===== src/rtl/alu_pkg.sv =====
// rtl/alu_pkg.sv - ALU op-code constants and datapath width shared by the arbiter slice
package alu_pkg;

  localparam int ALU_W = 32;

  localparam logic [3:0] ALU_AND = 4'b0000;
  localparam logic [3:0] ALU_OR  = 4'b0001;
  localparam logic [3:0] ALU_ADD = 4'b0010;
  localparam logic [3:0] ALU_SUB = 4'b0110;
  localparam logic [3:0] ALU_SLT = 4'b0111;

endpackage


===== src/rtl/rr_arbiter.sv =====
// rtl/rr_arbiter.sv - combinational round-robin grant, cyclic search starting at ptr
module rr_arbiter #(
  parameter int NREQ = 3,
  parameter int IDW  = 2
) (
  input  logic [NREQ-1:0] req,
  input  logic [IDW-1:0]  ptr,
  input  logic            enable,
  output logic [NREQ-1:0] gnt,
  output logic [IDW-1:0]  gnt_idx
);

  logic found;

  // Two passes: indices ptr..NREQ-1 first, then wrap to 0..ptr-1.
  always_comb begin
    gnt     = '0;
    gnt_idx = '0;
    found   = 1'b0;
    for (int i = 0; i < NREQ; i++) begin
      if (!found && req[i] && (i >= int'(ptr))) begin
        found   = 1'b1;
        gnt[i]  = enable;
        gnt_idx = IDW'(i);
      end
    end
    for (int i = 0; i < NREQ; i++) begin
      if (!found && req[i] && (i < int'(ptr))) begin
        found   = 1'b1;
        gnt[i]  = enable;
        gnt_idx = IDW'(i);
      end
    end
  end

endmodule


===== src/rtl/alu_arbiter.sv =====
// rtl/alu_arbiter.sv - round-robin sharing of one ALU among NREQ requesters, registered result
// Optional illegal-op reporting on resp_err is enabled by defining ALU_ARB_OPCHECK_EN.
module alu_arbiter
  import alu_pkg::*;
#(
  parameter int NREQ = 3,
  parameter int IDW  = 2,
  parameter int W    = ALU_W
) (
  input  logic              clk,
  input  logic              reset,
  input  logic [NREQ-1:0]   req_valid,
  output logic [NREQ-1:0]   req_ready,
  input  logic [NREQ*W-1:0] req_srca,
  input  logic [NREQ*W-1:0] req_srcb,
  input  logic [NREQ*4-1:0] req_alucontrol,
  output logic              resp_valid,
  input  logic              resp_ready,
  output logic [IDW-1:0]    resp_id,
  output logic [W-1:0]      resp_aluout,
  output logic              resp_zero,
  output logic              resp_err
);

  logic [IDW-1:0] ptr_q, ptr_d;
  logic           resp_valid_q, resp_valid_d;
  logic [IDW-1:0] resp_id_q, resp_id_d;
  logic [W-1:0]   resp_aluout_q, resp_aluout_d;
  logic           resp_zero_q, resp_zero_d;

  logic            can_issue;
  logic            issue;
  logic [NREQ-1:0] gnt;
  logic [IDW-1:0]  gnt_idx;
  logic [W-1:0]    srca, srcb, diff, alu_res;
  logic [3:0]      op;
  logic            alu_zero;
`ifdef ALU_ARB_OPCHECK_EN
  logic            op_bad;
  logic            resp_err_q, resp_err_d;
`endif

  assign can_issue = !resp_valid_q || resp_ready;

  rr_arbiter #(.NREQ(NREQ), .IDW(IDW)) u_rr (
    .req     (req_valid),
    .ptr     (ptr_q),
    .enable  (can_issue),
    .gnt     (gnt),
    .gnt_idx (gnt_idx)
  );

  assign req_ready = gnt;
  assign issue     = |gnt;

  // Operand select keys off the index, not the gated grant, so it never depends on backpressure.
  always_comb begin
    srca = '0;
    srcb = '0;
    op   = '0;
    for (int i = 0; i < NREQ; i++) begin
      if (gnt_idx == IDW'(i)) begin
        srca = req_srca[i*W +: W];
        srcb = req_srcb[i*W +: W];
        op   = req_alucontrol[i*4 +: 4];
      end
    end
  end

  always_comb begin
    diff     = srca - srcb;
    alu_zero = (srca == srcb);
`ifdef ALU_ARB_OPCHECK_EN
    op_bad   = 1'b0;
`endif
    case (op)
      ALU_AND: alu_res = srca & srcb;
      ALU_OR:  alu_res = srca | srcb;
      ALU_ADD: alu_res = srca + srcb;
      ALU_SUB: alu_res = diff;
      ALU_SLT: alu_res = diff >> (W-1);
      default: begin
        alu_res = '0;
`ifdef ALU_ARB_OPCHECK_EN
        op_bad   = 1'b1;
        alu_zero = 1'b0;
`endif
      end
    endcase
  end

  always_comb begin
    ptr_d         = ptr_q;
    resp_valid_d  = resp_valid_q;
    resp_id_d     = resp_id_q;
    resp_aluout_d = resp_aluout_q;
    resp_zero_d   = resp_zero_q;
`ifdef ALU_ARB_OPCHECK_EN
    resp_err_d    = resp_err_q;
`endif
    if (issue) begin
      resp_valid_d  = 1'b1;
      resp_id_d     = gnt_idx;
      resp_aluout_d = alu_res;
      resp_zero_d   = alu_zero;
`ifdef ALU_ARB_OPCHECK_EN
      resp_err_d    = op_bad;
`endif
      ptr_d = (gnt_idx == IDW'(NREQ-1)) ? '0 : gnt_idx + IDW'(1);
    end else if (resp_ready) begin
      resp_valid_d = 1'b0;
    end
  end

  always_ff @(posedge clk) begin
    if (reset) begin
      ptr_q         <= '0;
      resp_valid_q  <= 1'b0;
      resp_id_q     <= '0;
      resp_aluout_q <= '0;
      resp_zero_q   <= 1'b0;
`ifdef ALU_ARB_OPCHECK_EN
      resp_err_q    <= 1'b0;
`endif
    end else begin
      ptr_q         <= ptr_d;
      resp_valid_q  <= resp_valid_d;
      resp_id_q     <= resp_id_d;
      resp_aluout_q <= resp_aluout_d;
      resp_zero_q   <= resp_zero_d;
`ifdef ALU_ARB_OPCHECK_EN
      resp_err_q    <= resp_err_d;
`endif
    end
  end

  assign resp_valid  = resp_valid_q;
  assign resp_id     = resp_id_q;
  assign resp_aluout = resp_aluout_q;
  assign resp_zero   = resp_zero_q;
`ifdef ALU_ARB_OPCHECK_EN
  assign resp_err    = resp_err_q;
`else
  assign resp_err    = 1'b0;
`endif

endmodule


===== config.mk =====
export PLATFORM = ihp-sg13g2
export DESIGN_NAME = alu_arbiter
export DESIGN_NICKNAME = d
export VERILOG_FILES = /design/src/rtl/alu_pkg.sv /design/src/rtl/rr_arbiter.sv /design/src/rtl/alu_arbiter.sv
export SDC_FILE = /design/constraint.sdc
export NUM_CORES = 1
export LEC_CHECK = 0
export BUFFER_PORTS_ARGS = -buffer_cell sg13g2_buf_2
export CAP_MARGIN = 5
export CORE_MARGIN = 17
export CORE_UTILIZATION = 50
export DETAILED_ROUTE_END_ITERATION = 10
export HOLD_SLACK_MARGIN = 0.1
export PLACE_DENSITY = 0.75
export REMOVE_ABC_BUFFERS = 1
export SYNTH_ARGS = -nofsm -noshare
export SYNTH_HDL_FRONTEND = slang
export SYNTH_SLANG_ARGS = --single-unit

===== constraint.sdc =====
create_clock -name clk -period 4.1 [get_ports clk]
set_clock_uncertainty 0.15 [all_clocks]
set_input_delay 0.82 -clock clk [delete_from_list [all_inputs] [get_ports clk]]
set_output_delay 0.82 -clock clk [all_outputs]
set_load 0.01 [all_outputs]

==> run_results.csv <==
group,metric,value,unit
hold_path,hold_path.class,"register to register",
global_route,grt_max_degree,9,
placed_design,placed_area,14400,um2
floorplan,taps,0,
global_route,grt_pass1_vias,8449,
setup_path,critPathArrivalTime,3.84,ns
placed_design,portBuffers,248,
pwr,powerDensity,132,nW/um2
cts,holdBufCountCts,0,
yosys,syn-cell-area,11800,um2
setup_path,crit_required,3.99,ns
global_route,grt.total_usage,13.1,%
yosys,seq_area_frac_synth,15.4,%
yosys,yosysWarnings,1,
global_route,grt_antenna_before_repair,0,
timing,fin_crit_sh,96.4,%
timing,fin_crit,3.95,ns
timing,drv_fanout,0,
cts,cts_max_level,3,
floorplan,dieArea,35200,um2
setup_path,start_kind,"input port",
cts,insertion_delay,0.18,ns
placed_design,place_congestion,0.586,
floorplan,start_util,51.0,%
route,metal4WireLength,2.04,mm
status,status,"finished clean",
yosys,synthDistinctLibCells,35,
timing,setup_viol,0,
pwr,vdd_drop_max,5.74,mV
cts,clock_path_buffers,2,
route,finalWirelength,35.7,mm
final_layout,layout_common_cells,"buf_2 (278), buf_1 (170), nor2_1 (107), a221oi_1 (104), o21ai_1 (99)",
pwr,p_leak,0.568,uW
final_layout,regArea,1810,um2
timing,fmax,0.253,GHz
setup_path,crit_fanout,7,
timing,maxSlewViolCount,0,
floorplan,dieHeight,188,um
route,ant_nets,0,
flow_run,cap_violations,0,
cts,clockRootBuffer,"buf_8",
floorplan,die_w,188,um
final_layout,final_common_cell,"buf_2",
yosys,synthFlopType,"dfrbpq_1",
yosys,avgSynthCellArea,11.1,um2
route,vias,8854,
route,metal2Wirelength,17.7,mm
floorplan,core,23200,um2
yosys,syn_inst,1063,
route,first_iter_violations,448,
timing,hold_violations,0,
global_route,grt_first_pass_wirelength,55.3,mm
final_layout,multi_input_area,8770,um2
yosys,synth-seq-cells,37,
final_layout,final_nets,1654,
route,routed-wl-metal3,15.9,mm
pwr,power.total,2000,uW
final_layout,drive_above_1_share,21.0,%
route,via_per_inst,6.13,
timing,fin_setup_tns,0,ns
timing,max-slew-margin-rel,82.7,%
setup_path,critical_path_class,"input port to register",
cts,cts_tree,"done",
floorplan,io_pins,250,
timing,worstMarginPinSlew,0.435,ns
global_route,grt_overflow,0,
route,drt-pass1-iter-count,4,
final_layout,fill_cells,1353,
timing,final.setup.worst_slack,0.146,ns
floorplan,num_rows,40,
route,wl_per_cell,24.7,um
setup_path,cp-end-kind,"register",
route,drcViolationCount,0,
cts,clock-sinks,37,
placed_design,place_ws,-0.140,ns
final_layout,insertedDiodeCount,0,
final_layout,syn_to_final_growth,28.2,%
cts,numCtsBuffers,9,
cts,clk_pin_slew_worst_paths,0.03,ns
final_layout,fin_area,15100,um2
placed_design,dp_hpwl,30.3,mm
[critical path: stages]
cell and delay (ns):
buf_2 0.09, nand3b_1 0.11, and3_2 0.13, or2_2 0.20, buf_1 0.11, a221oi_1 0.15
buf_2 0.13, o21ai_1 0.08, a221oi_1 0.23, a221oi_1 0.14, a21o_2 0.18, a221oi_1 0.17
buf_2 0.14, o21ai_1 0.11, buf_2 0.12, a221oi_1 0.23, a221oi_1 0.15, o21ai_1 0.09
a22oi_1 0.15, xnor2_1 0.10, nand2_1 0.08, a221oi_1 0.14
[logic make-up after synthesis]
logic type,synth area share (%)
AOI/OAI and AO/OA,31.3
xor gates and xnor gates,6.27
buffers and inverters,10.7
DFF,15.4
muxes,1.54
other,0.123
and+or+nand+nor,34.7
[state kept, by name, indices dropped and copies added, names as in the netlist]
name,count
resp_aluout,32
ptr_q,2
resp_id,1
resp_valid,1
resp_zero,1
[cell usage after synthesis, types with 2 or more instances]
cell,instances,share of area [%]
nor2_1,108,6.6
a221oi_1,104,13
o21ai_1,99,7.6
and2_1,87,6.7
buf_1,84,5.2
nand2_1,78,4.8
a21oi_1,77,5.9
nor3_1,48,3.7
nand2b_1,44,3.4
inv_1,40,1.8
dfrbpq_1,37,15
xnor2_1,35,4.3
a22oi_1,31,2.8
nor2b_1,25,1.9
nand3_1,24,1.8
a21o_1,19,2.0
buf_2,18,1.4
or2_1,17,1.3
xor2_1,16,2.0
nand4_1,13,1.2
buf_4,12,1.5
mux2_1,10,1.5
and4_1,7,0.86
nor4_1,7,0.65
and3_1,4,0.43
buf_8,4,0.80
nand3b_1,4,0.43
or4_1,3,0.37
or3_1,2,0.22
[metrics by stage]
step / utilization (%) / hold WS (ns) / instances
6_report: 65.4 / 0.152 / 1445
3_3_place_gp: 62.4 / 0.141 / 1382
2_1_floorplan: - / 0.146 / 981
5_1_grt: 65.4 / 0.174 / 1445
3_5_place_dp: 62.4 / 0.149 / 1382
4_1_cts: 63.4 / 0.158 / 1394
[routing by layer]
layer	part of all wire, %	track usage [%]	vias to the layer above
Metal4	5.7	0.164	9
Metal5	0.14	0	-
Metal2	50	32.6	3936
Metal1	-	-	4540
Metal3	45	21.1	369
[worst paths after layout]
kind                     endpoint      startpoint  slack, ns  cells past startpoint
setup / recovery  resp_aluout[30]    req_valid[2]       0.15                     22
hold / removal     resp_aluout[0]  resp_aluout[0]       0.15                      2
setup reg to reg  resp_aluout[30]        ptr_q[1]       0.45                     22
hold reg to reg    resp_aluout[0]  resp_aluout[0]       0.15                      2
[power by group]
group | switching [uW] | internal, uW | total [uW]
Sequential | 15.4 | 550 | 566
Clock | 115 | 163 | 279
Combinational | 665 | 494 | 1160
Total | 795 | 1210 | 2000
[final cells by class]
type	instances	share of cell area [%]
multi-input cells	866	57.9
inverters	40	1.44
clock inverters	3	0.108
flip-flops and latches	37	12.0
tie cells	38	1.82
clock buffers	9	1.40
repair buffers	452	25.3
[what timing repair did]
action / 4_1_cts / 5_1_grt
setup endpoints to repair: 0 / 15
gates resized for setup: 0 / 24
setup buffers: 0 / 51
Power figures use the tool's default switching activity.
